==> config.mk <==
export PLATFORM = ihp-sg13g2
export DESIGN_NAME = eth_mdio_ctrl
export DESIGN_NICKNAME = d
export VERILOG_FILES = /design/src/rtl/eth_mdio_ctrl.sv
export SDC_FILE = /design/constraint.sdc
export NUM_CORES = 1
export LEC_CHECK = 0
export ABC_AREA = 1
export BUFFER_PORTS_ARGS = -buffer_cell sg13g2_buf_4
export CAP_MARGIN = 20
export CORE_ASPECT_RATIO = 1.5
export CORE_MARGIN = 24
export CORE_UTILIZATION = 25
export DETAILED_ROUTE_END_ITERATION = 12
export GPL_TIMING_DRIVEN = 0
export PLACE_DENSITY = 0.36
export REMOVE_ABC_BUFFERS = 1
export SETUP_SLACK_MARGIN = 0.2
export SYNTH_ARGS = -nofsm -noshare
export SYNTH_HDL_FRONTEND = slang
export SYNTH_SLANG_ARGS = --single-unit
==> constraint.sdc <==
create_clock -name CLK100MHZ -period 3.05 [get_ports CLK100MHZ]
set_clock_uncertainty 0.15 [all_clocks]
set_input_delay 0.61 -clock CLK100MHZ [delete_from_list [all_inputs] [get_ports CLK100MHZ]]
set_output_delay 0.61 -clock CLK100MHZ [all_outputs]
set_load 0.03 [all_outputs]
==> src/rtl/eth_mdio_ctrl.sv <==
// eth_mdio_ctrl: Clause-22 MDIO master with PHY reset sequencing.
// It holds eth_rstn low, then waits for the PHY to settle, then runs one
// 64-bit read or write frame on MDC/MDIO for each accepted request.
module eth_mdio_ctrl #(
   parameter int unsigned MDC_DIV         = 50,
   parameter int unsigned RST_CYCLES      = 1_000_000,
   parameter int unsigned POST_RST_CYCLES = 200_000
) (
   input  logic        CLK100MHZ,
   input  logic        rst,
   input  logic        req,
   input  logic        we,
   input  logic [4:0]  phy_addr,
   input  logic [4:0]  reg_addr,
   input  logic [15:0] wdata,
   output logic        ready,
   output logic        done,
   output logic [15:0] rdata,
   output logic        rd_err,
   output logic        eth_rstn,
   output logic        eth_mdc,
   output logic        eth_mdio_o,
   output logic        eth_mdio_oe,
   input  logic        eth_mdio_i
);

   localparam int unsigned DIV_W   = $clog2(2 * MDC_DIV);
   localparam int unsigned CNT_MAX = (RST_CYCLES > POST_RST_CYCLES) ? RST_CYCLES : POST_RST_CYCLES;
   localparam int unsigned CNT_W   = (CNT_MAX < 2) ? 1 : $clog2(CNT_MAX);

   localparam logic [DIV_W-1:0] DIV_LAST  = DIV_W'(2 * MDC_DIV - 1);
   localparam logic [DIV_W-1:0] DIV_HALF  = DIV_W'(MDC_DIV);
   localparam logic [CNT_W-1:0] RST_LAST  = CNT_W'(RST_CYCLES - 1);
   localparam logic [CNT_W-1:0] POST_LAST = CNT_W'(POST_RST_CYCLES - 1);

   // Frame bit indices (bit 0 is the first preamble bit on the wire)
   localparam logic [5:0] BIT_OE_OFF = 6'd46;
   localparam logic [5:0] BIT_TA     = 6'd47;
   localparam logic [5:0] BIT_DATA   = 6'd48;
   localparam logic [5:0] BIT_LAST   = 6'd63;

   localparam logic [1:0] S_RST_HOLD = 2'd0;
   localparam logic [1:0] S_RST_WAIT = 2'd1;
   localparam logic [1:0] S_IDLE     = 2'd2;
   localparam logic [1:0] S_SHIFT    = 2'd3;

   logic [1:0]       state_q,   state_d;
   logic [CNT_W-1:0] cnt_q,     cnt_d;
   logic [DIV_W-1:0] div_cnt_q, div_cnt_d;
   logic [5:0]       bit_q,     bit_d;
   logic [63:0]      frame_q,   frame_d;
   logic             we_q,      we_d;
   logic [15:0]      rx_q,      rx_d;
   logic             ta_err_q,  ta_err_d;
   logic [1:0]       sync_q,    sync_d;
   logic [15:0]      rdata_q,   rdata_d;
   logic             rd_err_q,  rd_err_d;
   logic             eth_rstn_q, eth_rstn_d;
   logic             eth_mdc_q,  eth_mdc_d;
   logic             mdio_o_q,   mdio_o_d;
   logic             mdio_oe_q,  mdio_oe_d;
   logic             ready_q,    ready_d;
   logic             done_q,     done_d;

   // Next-state and registered-output computation for the reset sequence and frame shifter
   always_comb begin
      state_d    = state_q;
      cnt_d      = cnt_q;
      div_cnt_d  = div_cnt_q;
      bit_d      = bit_q;
      frame_d    = frame_q;
      we_d       = we_q;
      rx_d       = rx_q;
      ta_err_d   = ta_err_q;
      rdata_d    = rdata_q;
      rd_err_d   = rd_err_q;
      sync_d     = {sync_q[0], eth_mdio_i};
      eth_rstn_d = eth_rstn_q;
      eth_mdc_d  = 1'b0;
      mdio_o_d   = 1'b1;
      mdio_oe_d  = 1'b0;
      ready_d    = 1'b0;
      done_d     = 1'b0;

      case (state_q)
         S_RST_HOLD: begin
            eth_rstn_d = 1'b0;
            if (cnt_q == RST_LAST) begin
               state_d    = S_RST_WAIT;
               cnt_d      = '0;
               eth_rstn_d = 1'b1;
            end else begin
               cnt_d = cnt_q + CNT_W'(1);
            end
         end

         S_RST_WAIT: begin
            eth_rstn_d = 1'b1;
            if (cnt_q == POST_LAST) begin
               state_d = S_IDLE;
               cnt_d   = '0;
               ready_d = 1'b1;
            end else begin
               cnt_d = cnt_q + CNT_W'(1);
            end
         end

         S_IDLE: begin
            ready_d = 1'b1;
            if (req) begin
               state_d   = S_SHIFT;
               ready_d   = 1'b0;
               we_d      = we;
               ta_err_d  = 1'b0;
               div_cnt_d = '0;
               bit_d     = '0;
               // Read frames keep the line high where the PHY owns it
               frame_d   = we ? {32'hFFFF_FFFF, 2'b01, 2'b01, phy_addr, reg_addr, 2'b10, wdata}
                              : {32'hFFFF_FFFF, 2'b01, 2'b10, phy_addr, reg_addr, 2'b11, 16'hFFFF};
               mdio_o_d  = frame_d[63];
               mdio_oe_d = 1'b1;
            end
         end

         S_SHIFT: begin
            mdio_o_d = mdio_o_q;
            if (div_cnt_q == DIV_LAST) begin
               // Sample at the end of the MDC-high phase
               if (!we_q) begin
                  if (bit_q == BIT_TA) begin
                     ta_err_d = sync_q[1];
                  end
                  if (bit_q >= BIT_DATA) begin
                     rx_d = {rx_q[14:0], sync_q[1]};
                  end
               end
               if (bit_q == BIT_LAST) begin
                  state_d   = S_IDLE;
                  ready_d   = 1'b1;
                  done_d    = 1'b1;
                  mdio_o_d  = 1'b1;
                  div_cnt_d = '0;
                  bit_d     = '0;
                  if (we_q) begin
                     rd_err_d = 1'b0;
                  end else begin
                     rdata_d  = rx_d;
                     rd_err_d = ta_err_d;
                  end
               end else begin
                  div_cnt_d = '0;
                  bit_d     = bit_q + 6'd1;
                  frame_d   = {frame_q[62:0], 1'b1};
                  mdio_o_d  = frame_d[63];
                  mdio_oe_d = we_q | (bit_d < BIT_OE_OFF);
               end
            end else begin
               div_cnt_d = div_cnt_q + DIV_W'(1);
               eth_mdc_d = (div_cnt_d >= DIV_HALF);
               mdio_oe_d = mdio_oe_q;
            end
         end

         default: begin
            state_d = S_RST_HOLD;
            cnt_d   = '0;
         end
      endcase
   end

   // State and output registers with synchronous reset
   always_ff @(posedge CLK100MHZ) begin
      if (rst) begin
         state_q    <= S_RST_HOLD;
         cnt_q      <= '0;
         div_cnt_q  <= '0;
         bit_q      <= '0;
         frame_q    <= '1;
         we_q       <= 1'b0;
         rx_q       <= '0;
         ta_err_q   <= 1'b0;
         sync_q     <= 2'b11;
         rdata_q    <= '0;
         rd_err_q   <= 1'b0;
         eth_rstn_q <= 1'b0;
         eth_mdc_q  <= 1'b0;
         mdio_o_q   <= 1'b1;
         mdio_oe_q  <= 1'b0;
         ready_q    <= 1'b0;
         done_q     <= 1'b0;
      end else begin
         state_q    <= state_d;
         cnt_q      <= cnt_d;
         div_cnt_q  <= div_cnt_d;
         bit_q      <= bit_d;
         frame_q    <= frame_d;
         we_q       <= we_d;
         rx_q       <= rx_d;
         ta_err_q   <= ta_err_d;
         sync_q     <= sync_d;
         rdata_q    <= rdata_d;
         rd_err_q   <= rd_err_d;
         eth_rstn_q <= eth_rstn_d;
         eth_mdc_q  <= eth_mdc_d;
         mdio_o_q   <= mdio_o_d;
         mdio_oe_q  <= mdio_oe_d;
         ready_q    <= ready_d;
         done_q     <= done_d;
      end
   end

   assign ready       = ready_q;
   assign done        = done_q;
   assign rdata       = rdata_q;
   assign rd_err      = rd_err_q;
   assign eth_rstn    = eth_rstn_q;
   assign eth_mdc     = eth_mdc_q;
   assign eth_mdio_o  = mdio_o_q;
   assign eth_mdio_oe = mdio_oe_q;

endmodule

==> ihp-sg13g2_excerpts/config.mk <==
# Some lines of ihp-sg13g2/config.mk
# The design's config.mk overrides what is set with ?=.
export DONT_USE_CELLS += \
sg13g2_lgcp_1 \
sg13g2_sighold \
sg13g2_slgcp_1 \
sg13g2_dfrbp_2
export CORE_MARGIN ?= 17.5
export PLACE_DENSITY ?= 0.65
export MIN_ROUTING_LAYER    ?= Metal2
export MAX_ROUTING_LAYER    ?= Metal5
==> ihp-sg13g2_excerpts/tech.lef <==
# Some lines of ihp-sg13g2/lef/sg13g2_tech.lef
LAYER Metal1
  TYPE ROUTING ;
  DIRECTION HORIZONTAL ;
  PITCH 0.42 ;
  WIDTH 0.16 ;
END Metal1
LAYER Metal2
  TYPE ROUTING ;
  DIRECTION VERTICAL ;
  PITCH 0.48 ;
  WIDTH 0.20 ;
END Metal2
LAYER Metal3
  TYPE ROUTING ;
  DIRECTION HORIZONTAL ;
  PITCH 0.42 ;
  WIDTH 0.20 ;
END Metal3
LAYER Metal4
  TYPE ROUTING ;
  DIRECTION VERTICAL ;
  PITCH 0.48 ;
  WIDTH 0.20 ;
END Metal4
LAYER Metal5
  TYPE ROUTING ;
  DIRECTION HORIZONTAL ;
  PITCH 0.42 ;
  WIDTH 0.20 ;
END Metal5
# Some lines of ihp-sg13g2/lef/sg13g2_stdcell.lef
SITE CoreSite
  CLASS CORE ;
  SIZE 0.48 BY 3.78 ;
END CoreSite
==> ihp-sg13g2_excerpts/setRC.tcl <==
# Some lines of ihp-sg13g2/setRC.tcl
# kohm/um and pF/um, for estimates until the routed wires are extracted.
set_layer_rc -layer Metal2 -resistance 2.53519E-03 -capacitance 1.69121E-04
set_layer_rc -layer Metal3 -resistance 1.54329E-03 -capacitance 1.82832E-04
set_layer_rc -layer Metal4 -resistance 6.31424E-04 -capacitance 1.66454E-04
set_layer_rc -layer Metal5 -resistance 6.84051E-04 -capacitance 8.57431E-05
set_wire_rc -signal -resistance 2.07259E-03 -capacitance 1.73072E-04
set_wire_rc -clock -resistance 2.48603E-03 -capacitance 1.44812E-04
==> ihp-sg13g2_excerpts/cells.lib <==
/* Parts of the Liberty data used for synthesis and timing (excerpt, values as in the source).
   Cells: for some kinds of gate, the type with the most instances after synthesis (run 1). Some
   cells of the worst setup path after synthesis (run 1) are included. Delay tables are given for
   some arcs of that path, cut to the rows and columns near its slews and loads. Of an arc's
   conditions, only those that set its delay on the path are kept. The other tables are samples, cut
   to their first index points. Other cells, attributes and tables are omitted. */
/* ihp-sg13g2/lib/sg13g2_stdcell_typ_1p20V_25C.lib */
library (sg13g2_stdcell_typ_1p20V_25C) {
  delay_model : table_lookup;
  capacitive_load_unit (1,pf);
  leakage_power_unit : "1pW";
  time_unit : "1ns";
  voltage_unit : "1V";
  nom_temperature : 25;
  nom_voltage : 1.2;
  operating_conditions (sg13g2_stdcell_typ_1p20V_25C) {
    process : 1;
    temperature : 25;
    voltage : 1.2;
  }
  power_lut_template (POWER_7x7ds1) {
    variable_1 : input_transition_time;
    variable_2 : total_output_net_capacitance;
  }
  lu_table_template (TIMING_DELAY_7x7ds1) {
    variable_1 : input_net_transition;
    variable_2 : total_output_net_capacitance;
  }
  power_lut_template (passive_POWER_7x1ds1) {
    variable_1 : input_transition_time;
  }
  cell (sg13g2_a22oi_1) {
    area : 10.8486;
    pin (Y) {
      direction : "output";
      function : "!((A1*A2)+(B1*B2))";
      timing () {
        related_pin : "B2";
        timing_sense : negative_unate;
        timing_type : combinational;
        when : "(A1 * !A2)";
        cell_fall (TIMING_DELAY_7x7ds1) {
          index_1 ("0.0186, 0.0966");
          index_2 ("0.001, 0.0234");
          values ( \
            "0.0346027, 0.128508", \
            "0.0598503, 0.170419" \
          );
        }
      }
    }
    pin (A1) {
      direction : "input";
      capacitance : 0.00310361;
    }
    pin (A2) {
      direction : "input";
      capacitance : 0.00309569;
    }
    pin (B1) {
      direction : "input";
      capacitance : 0.00303787;
    }
    pin (B2) {
      direction : "input";
      capacitance : 0.00301539;
    }
  }
  cell (sg13g2_buf_4) {
    area : 14.5152;
    pin (X) {
      direction : "output";
      function : "A";
      timing () {
        related_pin : "A";
        timing_sense : positive_unate;
        timing_type : combinational;
        cell_rise (TIMING_DELAY_7x7ds1) {
          index_1 ("0.0186, 0.0966");
          index_2 ("0.001, 0.0936");
          values ( \
            "0.0708627, 0.146472", \
            "0.112562, 0.189354" \
          );
        }
      }
    }
    pin (A) {
      direction : "input";
      capacitance : 0.00370215;
    }
  }
  cell (sg13g2_dfrbpq_1) {
    area : 48.9888;
    cell_leakage_power : 510.516;
    pin (Q) {
      direction : "output";
      function : "IQ";
    }
    pin (CLK) {
      direction : "input";
      capacitance : 0.00276968;
      internal_power () {
        rise_power (passive_POWER_7x1ds1) {
          index_1 ("0.0186, 0.0966");
          values ( \
            "0.0110468, 0.0106605" \
          );
        }
      }
    }
    pin (D) {
      direction : "input";
      capacitance : 0.00141962;
    }
    pin (RESET_B) {
      direction : "input";
      capacitance : 0.00508666;
    }
    ff (IQ,IQN) {
      clear : "RESET_B'";
      clocked_on : "CLK";
      next_state : "D";
    }
  }
  cell (sg13g2_inv_1) {
    area : 5.4432;
    cell_leakage_power : 63.0032;
    pin (Y) {
      direction : "output";
      function : "!(A)";
      timing () {
        related_pin : "A";
        timing_sense : negative_unate;
        timing_type : combinational;
        cell_fall (TIMING_DELAY_7x7ds1) {
          index_1 ("0.0186, 0.0966");
          index_2 ("0.001, 0.0234, 0.039");
          values ( \
            "0.0198838, 0.0721482, 0.106608", \
            "0.0396842, 0.11785, 0.155482" \
          );
        }
      }
    }
    pin (A) {
      direction : "input";
      capacitance : 0.00286745;
    }
  }
  cell (sg13g2_inv_2) {
    area : 7.2576;
    pin (Y) {
      direction : "output";
      function : "!(A)";
      timing () {
        related_pin : "A";
        timing_sense : negative_unate;
        timing_type : combinational;
        cell_fall (TIMING_DELAY_7x7ds1) {
          index_1 ("0.0966, 0.174");
          index_2 ("0.001, 0.0468, 0.078");
          values ( \
            "0.0342181, 0.117249, 0.15504", \
            "0.0429622, 0.15119, 0.195612" \
          );
        }
      }
    }
    pin (A) {
      direction : "input";
      capacitance : 0.00567488;
    }
  }
  cell (sg13g2_nand2_2) {
    area : 10.8864;
    pin (Y) {
      direction : "output";
      function : "!(A*B)";
      timing () {
        related_pin : "A";
        timing_sense : negative_unate;
        timing_type : combinational;
        cell_rise (TIMING_DELAY_7x7ds1) {
          index_1 ("0.0186, 0.0966, 0.174");
          index_2 ("0.001, 0.0468");
          values ( \
            "0.0204448, 0.0866931", \
            "0.0389719, 0.129352", \
            "0.0479238, 0.162963" \
          );
        }
      }
    }
    pin (A) {
      direction : "input";
      capacitance : 0.00559162;
    }
    pin (B) {
      direction : "input";
      capacitance : 0.00571313;
    }
  }
  cell (sg13g2_nand3_1) {
    area : 9.072;
    pin (Y) {
      direction : "output";
      function : "!(A*B*C)";
      timing () {
        related_pin : "C";
        timing_sense : negative_unate;
        timing_type : combinational;
        cell_rise (TIMING_DELAY_7x7ds1) {
          index_1 ("0.0186, 0.0966, 0.174");
          index_2 ("0.001, 0.0234");
          values ( \
            "0.0313866, 0.0958941", \
            "0.0617536, 0.139592", \
            "0.0792797, 0.175198" \
          );
        }
      }
    }
    pin (A) {
      direction : "input";
      capacitance : 0.00287977;
    }
    pin (B) {
      direction : "input";
      capacitance : 0.00300949;
    }
    pin (C) {
      direction : "input";
      capacitance : 0.00297917;
    }
  }
  cell (sg13g2_nor2_2) {
    area : 10.8864;
    pin (Y) {
      direction : "output";
      function : "!(A+B)";
      timing () {
        related_pin : "A";
        timing_sense : negative_unate;
        timing_type : combinational;
        cell_rise (TIMING_DELAY_7x7ds1) {
          index_1 ("0.0186, 0.0966");
          index_2 ("0.0234, 0.039");
          values ( \
            "0.106203, 0.15156", \
            "0.136898, 0.183051" \
          );
        }
      }
    }
    pin (A) {
      direction : "input";
      capacitance : 0.00580332;
    }
    pin (B) {
      direction : "input";
      capacitance : 0.00560432;
    }
  }
  cell (sg13g2_o21ai_1) {
    area : 9.072;
    cell_leakage_power : 126.64;
    pin (Y) {
      direction : "output";
      function : "!((A1+A2)*B1)";
      internal_power () {
        related_pin : "B1";
        rise_power (POWER_7x7ds1) {
          index_1 ("0.0186, 0.0966, 0.174");
          index_2 ("0.001, 0.0234, 0.039");
          values ( \
            "0.00172614, 0.00224959, 0.00224182", \
            "0.00156982, 0.00200902, 0.00204874", \
            "0.00172095, 0.00186158, 0.00200056" \
          );
        }
      }
    }
    pin (A1) {
      direction : "input";
      capacitance : 0.00337155;
    }
    pin (A2) {
      direction : "input";
      capacitance : 0.0033406;
    }
    pin (B1) {
      direction : "input";
      capacitance : 0.00320963;
    }
  }
}
Cells and area after synthesis (run 1), for the excerpt's cell types.
Cells by type: dfrbpq_1 (number 141, total area 6907.4 um2); o21ai_1 (number 118, total area 1070.5 um2); inv_1 (number 116, total area 631.4 um2); a22oi_1 (number 39, total area 423.1 um2); nand3_1 (number 14, total area 127.0 um2); nand2_2 (number 11, total area 119.8 um2); buf_4 (number 7, total area 101.6 um2); nor2_2 (number 4, total area 43.5 um2); inv_2 (number 3, total area 21.8 um2); types not in the excerpt (20) (number 341, total area 2910.3 um2); total (number 794, total area 12356.4 um2).

Slew, load and delay along the worst setup path after synthesis (run 1). No wires, ideal clock.

Path type: in2reg. Arrival at the input port: 0.6100 ns.

Arc by arc: nand3_1 (arc C to Y, edges fall to rise, input transition 0.0000 ns, fanout 3, load capacitance 0.0095 pF, arc delay 0.0475 ns); inv_1 (arc A to Y, edges rise to fall, input transition 0.0592 ns, fanout 2, load capacitance 0.0089 pF, arc delay 0.0533 ns); nor2_2 (arc A to Y, edges fall to rise, input transition 0.0406 ns, fanout 7, load capacitance 0.0245 pF, arc delay 0.1182 ns); inv_2 (arc A to Y, edges rise to fall, input transition 0.1202 ns, fanout 3, load capacitance 0.0115 pF, arc delay 0.0578 ns); nand2_2 (arc A to Y, edges fall to rise, input transition 0.0406 ns, fanout 3, load capacitance 0.0176 pF, arc delay 0.0521 ns); buf_4 (arc A to X, edges rise to rise, input transition 0.0793 ns, fanout 10, load capacitance 0.0339 pF, arc delay 0.1305 ns); buf_4 (arc A to X, edges rise to rise, input transition 0.0523 ns, fanout 10, load capacitance 0.0308 pF, arc delay 0.1133 ns); a22oi_1 (arc B2 to Y, edges rise to fall, input transition 0.0485 ns, fanout 1, load capacitance 0.0022 pF, arc delay 0.0497 ns); nand2b_1 (arc A_N to Y, edges fall to fall, input transition 0.0493 ns, fanout 1, load capacitance 0.0014 pF, arc delay 0.0772 ns).

Arrival time: 1.3096 ns. Data required time: 2.7762 ns. Path slack: 1.4665 ns.

==> flow_summary.ini, run 1 <==
[synth]
postSynthAreaPerCell_um2 = 15.6
yosysSeqAreaShare_pct = 55.9
yosysUniqueCellTypes = 29
netlist_area_um2 = 12400
ys.warnings.count = 1
synth-seq-cells = 141
synth_cells = 794

[critical_path]
regToRegEndpoint = frame_q[22]
rr_startpoint = state_q[1]
crit_path_max_fanout = 8
reg2reg_depth = 18
critPathLaunchType = register
reg2reg_setup_slack_ns = 0.53
worst_ep_required_time_ns = 3.15
setup.worst_path.end_class = register
path_class = register to register
cp_data_arrival_time_ns = 2.62

[sta]
finalCritPeriodShare_pct = 82.7
drv_fanout = 1
relSlewSlack_pct = 88.9
fin_tns_setup_ns = 0
final_hold_viol_count = 0
worst_slew_pin_slew_ns = 0.278
period_minus_slack_ns = 2.52
rsz0062_at_grt = no
setup_viol = 0
timing.fmax_mhz = 396
setup_ws_ns = 0.527
slew_viol_final = 0

[run_status]
status = finished, violations left
violations = fanout limit

[run]
cap_violations = 0

[clocking]
cts-root-buf = buf_8
clock_sinks = 141
clkLatencyLatePin_ns = 0.37
cts_buffers = 49
cts_htree_levels = 5
clock_path_buffers = 3
clk_pin_slew_ns = 0.03
cts_tree = built

[die]
initial_core_util_pct = 25.4
die_x_um = 230
core-area_um2 = 48700
ioPinCount = 54
die_y_um = 320
taps = 0
dieArea_um2 = 73500
placement_rows = 71

[pwr]
p_leak_nw = 2120
pwr_density_cell_nw_per_um2 = 326
ir_worst_vdd_mv = 3.50

[route]
drc = 0
wl_um = 24300
ant_nets = 0
first_pass_iters = 6
drt_iter0_markers = 236
via_count = 5530
avgRoutedWirePerCell_um = 22.6
viasPerCell = 5.13

[placed_design]
routabilityCongestion = 0.475
pre_cts_slack_ns = -0.306
place_hpwl_um = 18500
port_buffers = 53

[final_layout]
n_antenna_cell = 0
final_cell_mix = dfrbpq_1, tiehi, inv_1
drive_gt1_share_pct = 12.3
fin_nets = 1099
synthToLayoutAreaGrowth_pct = 28.6

[grt]
grt_max_degree = 17
antenna_found_initial = 0
grt_usage_pct = 4.59
grt_pass1_vias = 5879
overflow = 0
grt_pass1_wl_um = 38400

[min_path]
hold_path.class = register to register
holdPathStages = 1
hp-start = sync_q[0]
whs_endpoint = sync_q[1]
## logic make-up (layout without fill, tap and decap cells)
kind of cell	count (synthesis)	after routing	synth area share [%]
xor gates and xnor gates	8	8	0.940
and+or+nand+nor	234	234	15.9
AOI/OAI and AO/OA	245	245	18.6
buffers and inverters	165	310	8.56
other	1	141	0.0587
DFF	141	141	55.9
## sequential cells by signal, summed over array words and instances, names as in the netlist
signal,cells
sync_q,2
rd_err,1
bit_q,6
rdata,16
ta_err_q,1
frame_q,63
we_q,1
eth_rstn,1
state_q,2
eth_mdio_oe,1
eth_mdc,1
eth_mdio_o,1
ready,1
done,1
cnt_q,20
div_cnt_q,7
rx_q,16
## report_power, final
part           internal, mW  switching, mW
sequential             2.53         0.0319
clock                  1.57          0.668
combinational         0.121          0.260
total                  4.21          0.960
## worst max-delay path by stage
stage,startpoint,to,slack (ns)
3_3_place_gp,state_q[1],frame_q[43],-0.54
2_1_floorplan,state_q[1],frame_q[17],0.78
5_1_grt,state_q[1],frame_q[22],0.23
6_report,state_q[1],frame_q[22],0.53
3_5_place_dp,state_q[1],frame_q[22],-0.31
4_1_cts,state_q[1],frame_q[22],0.29
## worst max-delay path, cell delays in order (launching register included)
cell	delay (ns)
dfrbpq_1	0.17
buf_2	0.13
buf_2	0.16
nand2_2	0.12
buf_4	0.14
inv_2	0.04
buf_2	0.14
nand4_1	0.18
nand2_2	0.06
buf_1	0.14
buf_2	0.13
buf_4	0.13
inv_4	0.03
buf_1	0.11
buf_1	0.16
buf_2	0.14
buf_2	0.13
a21oi_1	0.08
o21ai_1	0.06
## routing by layer
layer	up-vias	global-route usage [%]	routed length, µm
Metal4	0	0	171
Metal1	3146	-	-
Metal5	-	0	0
Metal2	2354	11.7	13900
Metal3	30	7.13	10300
## metrics by stage
step / hold WS, ns / std cells / power [mW] / utilization, % / area [µm²]
2_1_floorplan: 0.103 / 889 / 2.79 / - / 13000
3_3_place_gp: 0.108 / 942 / 2.94 / 28.2 / 13700
3_5_place_dp: 0.105 / 1014 / 2.96 / 29.3 / 14300
4_1_cts: 0.0950 / 1078 / 5.25 / 32.6 / 15900
5_1_grt: 0.134 / 1079 / 5.40 / 32.6 / 15900
6_report: 0.106 / 1079 / 5.17 / 32.6 / 15900
## what timing repair did
| action | CTS | global route |
|---|---|---|
| endpoints found under the setup margin | 29 | 12 |
| hold buffers | 0 | 0 |
| setup buffers | 2 | 1 |
| resized for setup | 6 | 4 |
| cloned | 0 | 0 |
| hold endpoints to repair | 0 | 0 |
| pin swaps | 2 | 1 |
## Yosys cell counts
master | n | area share (%)
nor2_1 | 51 | 3.0
nor2_2 | 4 | 0.35
nand2_1 | 72 | 4.2
inv_4 | 1 | 0.088
xor2_1 | 4 | 0.47
tiehi | 1 | 0.059
a21oi_2 | 1 | 0.12
inv_2 | 3 | 0.18
nand2b_1 | 40 | 2.9
o21ai_1 | 118 | 8.7
nand3b_1 | 3 | 0.31
and2_1 | 1 | 0.073
a21oi_1 | 87 | 6.4
buf_4 | 7 | 0.82
dfrbpq_1 | 141 | 56
buf_1 | 29 | 1.7
nand2_2 | 11 | 0.97
nand4_1 | 4 | 0.35
nand3_1 | 14 | 1.0
buf_2 | 9 | 0.66
nor2b_2 | 1 | 0.10
and3_1 | 1 | 0.10
nor2b_1 | 6 | 0.44
inv_1 | 116 | 5.1
nor4_1 | 2 | 0.18
xnor2_1 | 4 | 0.47
nor3_2 | 2 | 0.26
a22oi_1 | 39 | 3.4
nor3_1 | 22 | 1.6
## cell type report
| cell class | count | area [µm²] |
|---|---|---|
| multi-input combinational | 487 | 4390 |
| clock buffer | 49 | 1500 |
| fill | 3288 | 32800 |
| sequential | 141 | 6910 |
| tie | 141 | 1020 |
| inverter | 120 | 664 |
| clock inverter | 13 | 70.8 |
| timing repair buffer | 128 | 1340 |
Note: power is estimated with default switching activity, not from simulation.
==> run 2: changes to the inputs <==
Clock period 3.05 ns to 2.5 ns, I/O delays scaled along.
==> run 2 against run 1 <==
The run still ends with fanout limit unresolved. Maximum frequency increased by 20%. Power increased by 23%. Clock-buffer cell count unchanged. Combinational power increased by 32%. Core utilization increased by 0.41 points. Final cell count increased by 0.83%. Worst setup slack got worse by 0.14 ns. Sequential power increased by 22%. Clock power increased by 22%. Non-clock buffer count increased by 9. Global-route usage about the same. Critical endpoint is now rdata[0]. Largest cell class unchanged. Largest power group unchanged.
==> flow_summary.ini, run 2 (synthesis results as in run 1) <==
[run_status]
status = finished, violations left
violations = fanout limit

[critical_path]
crit_path_max_fanout = 8
setup.worst_path.end_class = register
crit_buf_inv = 13
cpLargestDelayFamily = buffers and inverters
path_class = register to register
crit_top_cell = buf_1
worstPathCellList = buf_8 > buf_8 > nand2_2 > buf_8 > inv_2 > buf_4 > nand4_1 > buf_1 > buf_1 > buf_1 > buf_1 > buf_1 > nor2_2 > nand2_2 > buf_4 > buf_4 > buf_2 > o21ai_1 > a21oi_1
worst_path_max_delay_cell = dfrbpq_1
worst_ep_required_time_ns = 2.60
critPathLaunchType = register
cp_data_arrival_time_ns = 2.21
critical-path-max-stage-delay_ns = 0.19

[route]
wl_um = 24400
via_count = 5568
avgRoutedWirePerCell_um = 22.4
drt_iter0_markers = 245
first_pass_iters = 4
viasPerCell = 5.12
ant_nets = 0
drc = 0

[die]
taps = 0
ioPinCount = 54
die_x_um = 230
initial_core_util_pct = 25.4
dieArea_um2 = 73500
placement_rows = 71
core-area_um2 = 48700
die_y_um = 320

[run]
cap_violations = 0

[sta]
period_minus_slack_ns = 2.11
setup_viol = 0
hold_ws_ns = 0.105
finalCritPeriodShare_pct = 84.4
setup_ws_ns = 0.391
drv_fanout = 1
final_hold_viol_count = 0
slew_viol_final = 0
worst_slew_pin_slew_ns = 0.281
timing.fmax_mhz = 474
rsz0062_at_grt = no
relSlewSlack_pct = 88.8

[pwr]
ir_worst_vdd_mv = 4.28
pwr-share-seq_pct = 49.1
clkPwrFrac_pct = 43.0
p_sw_mw = 1.18
total_power_mw = 6.36
intPower_mw = 5.17
p_sw_share_pct = 18.6
combinationalPowerShare_pct = 7.9
p_leak_nw = 2110
pwr_density_cell_nw_per_um2 = 395

[final_layout]
design_area_um2 = 16100
seq_area_um2 = 6910
synthToLayoutAreaGrowth_pct = 30.2
n_fill_cell = 3283
drive_gt1_share_pct = 13.2
fin_util_pct = 33.1
largestRegisters = frame_q x63, cnt_q x20
final_cell_mix = dfrbpq_1, tiehi, inv_1
multi_input_area_um2 = 4390
n_antenna_cell = 0
largest_reg_flops = 63
largest-register = frame_q
fin_nets = 1108

[clocking]
cts_tree = built
clk_pin_slew_ns = 0.03
cts_buffers = 49
clock_path_buffers = 3
clkLatencyLatePin_ns = 0.37
cts-root-buf = buf_8
cts_htree_levels = 5
clock_sinks = 141

[placed_design]
place_hpwl_um = 18500
routabilityCongestion = 0.475
dpl_cell_area_um2 = 14300
pre_cts_slack_ns = -0.856
port_buffers = 53

[grt]
grt_max_degree = 17
grt_usage_pct = 4.60
antenna_found_initial = 0
overflow = 0
grt_pass1_vias = 5907
grt_pass1_wl_um = 38500

[min_path]
hold_path.class = register to register
run 2: metal layers:
layer   wire length [µm]  up-vias  GRT usage, %
Metal3             10300       16          7.14
Metal4                45        0             0
Metal5                 0        -             0
Metal2             14100     2382          11.7
Metal1                 -     3170             -
run 2: repair_timing:
item / CTS / global route
gates resized for setup: 26 / 9
pin swaps: 2 / 2
setup buffers: 7 / 5
hold buffers: 0 / 0
setup endpoints to repair: 80 / 31
run 2: path summary, 6_finish.rpt:
| path | slack (ns) | depth (start not counted) | start | end |
|---|---|---|---|---|
| worst max-delay path | 0.39 | 19 | state_q[1] | rdata[0] |
| worst min-delay path | 0.11 | 1 | sync_q[0] | sync_q[1] |
| worst max register to register | 0.39 | 19 | state_q[1] | rdata[0] |
| worst min register to register | 0.11 | 1 | sync_q[0] | sync_q[1] |
run 2: metrics by stage:
step,TNS (ns),cells
floorplan,0,889
global placement,-88.38,942
detailed placement,-27.57,1014
CTS,0,1083
global route,0,1088
finish,0,1088
run 2: layout make-up:
type	instances	share of cell area, %
Inverter	120	4.13
Clock buffer	49	9.35
Clock inverter	13	0.440
Sequential cell	141	42.9
Tie cell	141	6.36
Timing Repair Buffer	137	9.56
Multi-Input combinational cell	487	27.2
run 2: power groups by stage:
stage / Clock, mW / Sequential, mW / Combinational (mW)
6_report: 2.73 / 3.12 / 0.504
5_1_grt: 2.92 / 3.13 / 0.576
4_1_cts: 2.81 / 3.12 / 0.492
3_5_place_dp: 0 / 3.15 / 0.469
3_3_place_gp: 0 / 3.16 / 0.422
2_1_floorplan: 0 / 3.15 / 0.259
==> run 3: changes to the inputs <==
Settings changed: PLACE_DENSITY 0.36 to 0.38.
Clock period 2.5 ns to 1.7 ns, I/O delays scaled along.
==> run 3 against run 2 <==
The flow still finishes with violations (fanout limit). Sequential share of layout area decreased by 4.1 points. Clock power up 48%. Worst setup slack lost 0.31 ns. Non-clock buffer count is 59 higher. Sequential power grew 47%. Largest cell class unchanged. Global-route usage about the same. First-iteration DRC count shrank 9.8%.
==> flow_summary.ini, run 3 (synthesis results as in run 1) <==
[run_status]
status = finished, violations left
violations = fanout limit

[grt]
grt_pass1_vias = 6156
grt_max_degree = 17
antenna_found_initial = 0
grt_usage_pct = 4.61
grt_pass1_wl_um = 38900
overflow = 0

[critical_path]
worst_ep_required_time_ns = 1.80
cp-endpoint = frame_q[22]
cp_data_arrival_time_ns = 1.72
critPathLaunchType = register
rr_startpoint = state_q[1]
reg2reg_setup_slack_ns = 0.08
crit_start = state_q[1]
crit_path_max_fanout = 8
reg2reg_depth = 16
path_class = register to register
regToRegEndpoint = frame_q[22]
setup.worst_path.end_class = register

[final_layout]
largestRegisters = frame_q x63, cnt_q x20
multi_input_area_um2 = 4540
drive_gt1_share_pct = 20.1
design_area_um2 = 17800
seq_area_um2 = 6920
n_fill_cell = 3204
largest_reg_flops = 63
final_cell_mix = tiehi, dfrbpq_1, inv_1
synthToLayoutAreaGrowth_pct = 44.4
mostFrequentLayoutCell = tiehi
fin_nets = 1167
fin_util_pct = 36.6
n_antenna_cell = 0
largest-register = frame_q

[die]
core-area_um2 = 48700
taps = 0
die_y_um = 320
dieArea_um2 = 73500
die_x_um = 230
ioPinCount = 54
placement_rows = 71
initial_core_util_pct = 25.4

[pwr]
p_leak_nw = 2030
pwr_density_cell_nw_per_um2 = 545
ir_worst_vdd_mv = 8.51

[sta]
slew_viol_final = 0
fin_tns_setup_ns = 0
timing.fmax_mhz = 619
finalCritPeriodShare_pct = 95.0
final_hold_viol_count = 0
rsz0062_at_grt = yes
worst_slew_pin_slew_ns = 0.213
drv_fanout = 1
setup_viol = 0
period_minus_slack_ns = 1.62
setup_ws_ns = 0.0846
relSlewSlack_pct = 91.5

[placed_design]
dpl_cell_area_um2 = 14300
routabilityCongestion = 0.482
port_buffers = 53
place_hpwl_um = 18000
pre_cts_slack_ns = -1.23

[route]
avgRoutedWirePerCell_um = 21.9
ant_nets = 0
drc = 0
viasPerCell = 5.13
wl_um = 25100
via_count = 5882
first_pass_iters = 4
drt_iter0_markers = 221

[clocking]
cts_htree_levels = 5
clock_path_buffers = 3
clkLatencyLatePin_ns = 0.37
clk_pin_slew_ns = 0.03
cts-root-buf = buf_8
cts_buffers = 49
clock_sinks = 141
cts_tree = built

[run]
cap_violations = 0

[min_path]
hold_path.class = input pin to register
run 3: cell count changes in the layout (fill, tap and decap cells not counted), moves of 7 or more:
cell / delta
buf_2: +10
buf_16: +23
dfrbpq_2: +7
dfrbpq_1: -7
buf_8: +10
a21oi_1: -16
a21oi_2: +16
buf_1: +10
run 3: area by class of cell:
class	instances	share of cell area, %
multi-input cells	487	25.5
flip-flops and latches	141	38.8
clock buffers	49	8.43
inverters	120	3.97
clock inverters	13	0.397
repair buffers	196	17.2
tie cells	141	5.74
run 3: timing repair:
action	in CTS	in global routing
hold endpoints to repair	5	0
hold buffers	3	0
pin swaps	8	29
setup buffers	37	34
endpoints found under the setup margin	133	120
gates resized for setup	138	62
run 3: worst min path at each step:
stage	slack, ns	end	cells past startpoint	startpoint
detailed placement	0.11	sync_q[1]	1	sync_q[0]
floorplan	0.10	sync_q[1]	1	sync_q[0]
global route	0.01	we_q	3	we
finish	0.04	we_q	3	we
CTS	0.01	we_q	3	we
global placement	0.11	sync_q[1]	1	sync_q[0]
run 3: where the power goes:
group | switching [mW] | internal, mW
Combinational | 0.559 | 0.544
Clock | 1.21 | 2.81
Sequential | 0.0579 | 4.54
Total | 1.83 | 7.89
run 3: per-stage QoR:
step / hold WS, ns / power [mW] / instances
after floorplan: 0.103 / 5.01 / 889
after global placement: 0.107 / 5.26 / 942
final: 0.0352 / 9.72 / 1147
after detailed placement: 0.110 / 5.30 / 1012
after global routing: 0.0143 / 10.1 / 1147
after CTS: 0.0140 / 9.74 / 1113
run 3: worst max-delay path, cell delays in order (launching register included):
cell	delay, ns
dfrbpq_2	0.18
buf_8	0.07
buf_16	0.06
nand2_2	0.07
buf_8	0.10
inv_4	0.03
nand4_1	0.13
buf_1	0.11
nand2_2	0.06
buf_8	0.09
buf_16	0.07
inv_16	0.03
buf_16	0.07
buf_16	0.07
buf_16	0.07
a21oi_2	0.05
o21ai_1	0.05
run 3: metal layers:
metal	vias to the layer above	GRT usage [%]	wire, µm
Metal4	0	0	150
Metal1	3299	-	-
Metal3	42	7.22	10500
Metal5	-	0	0
Metal2	2541	11.7	14500
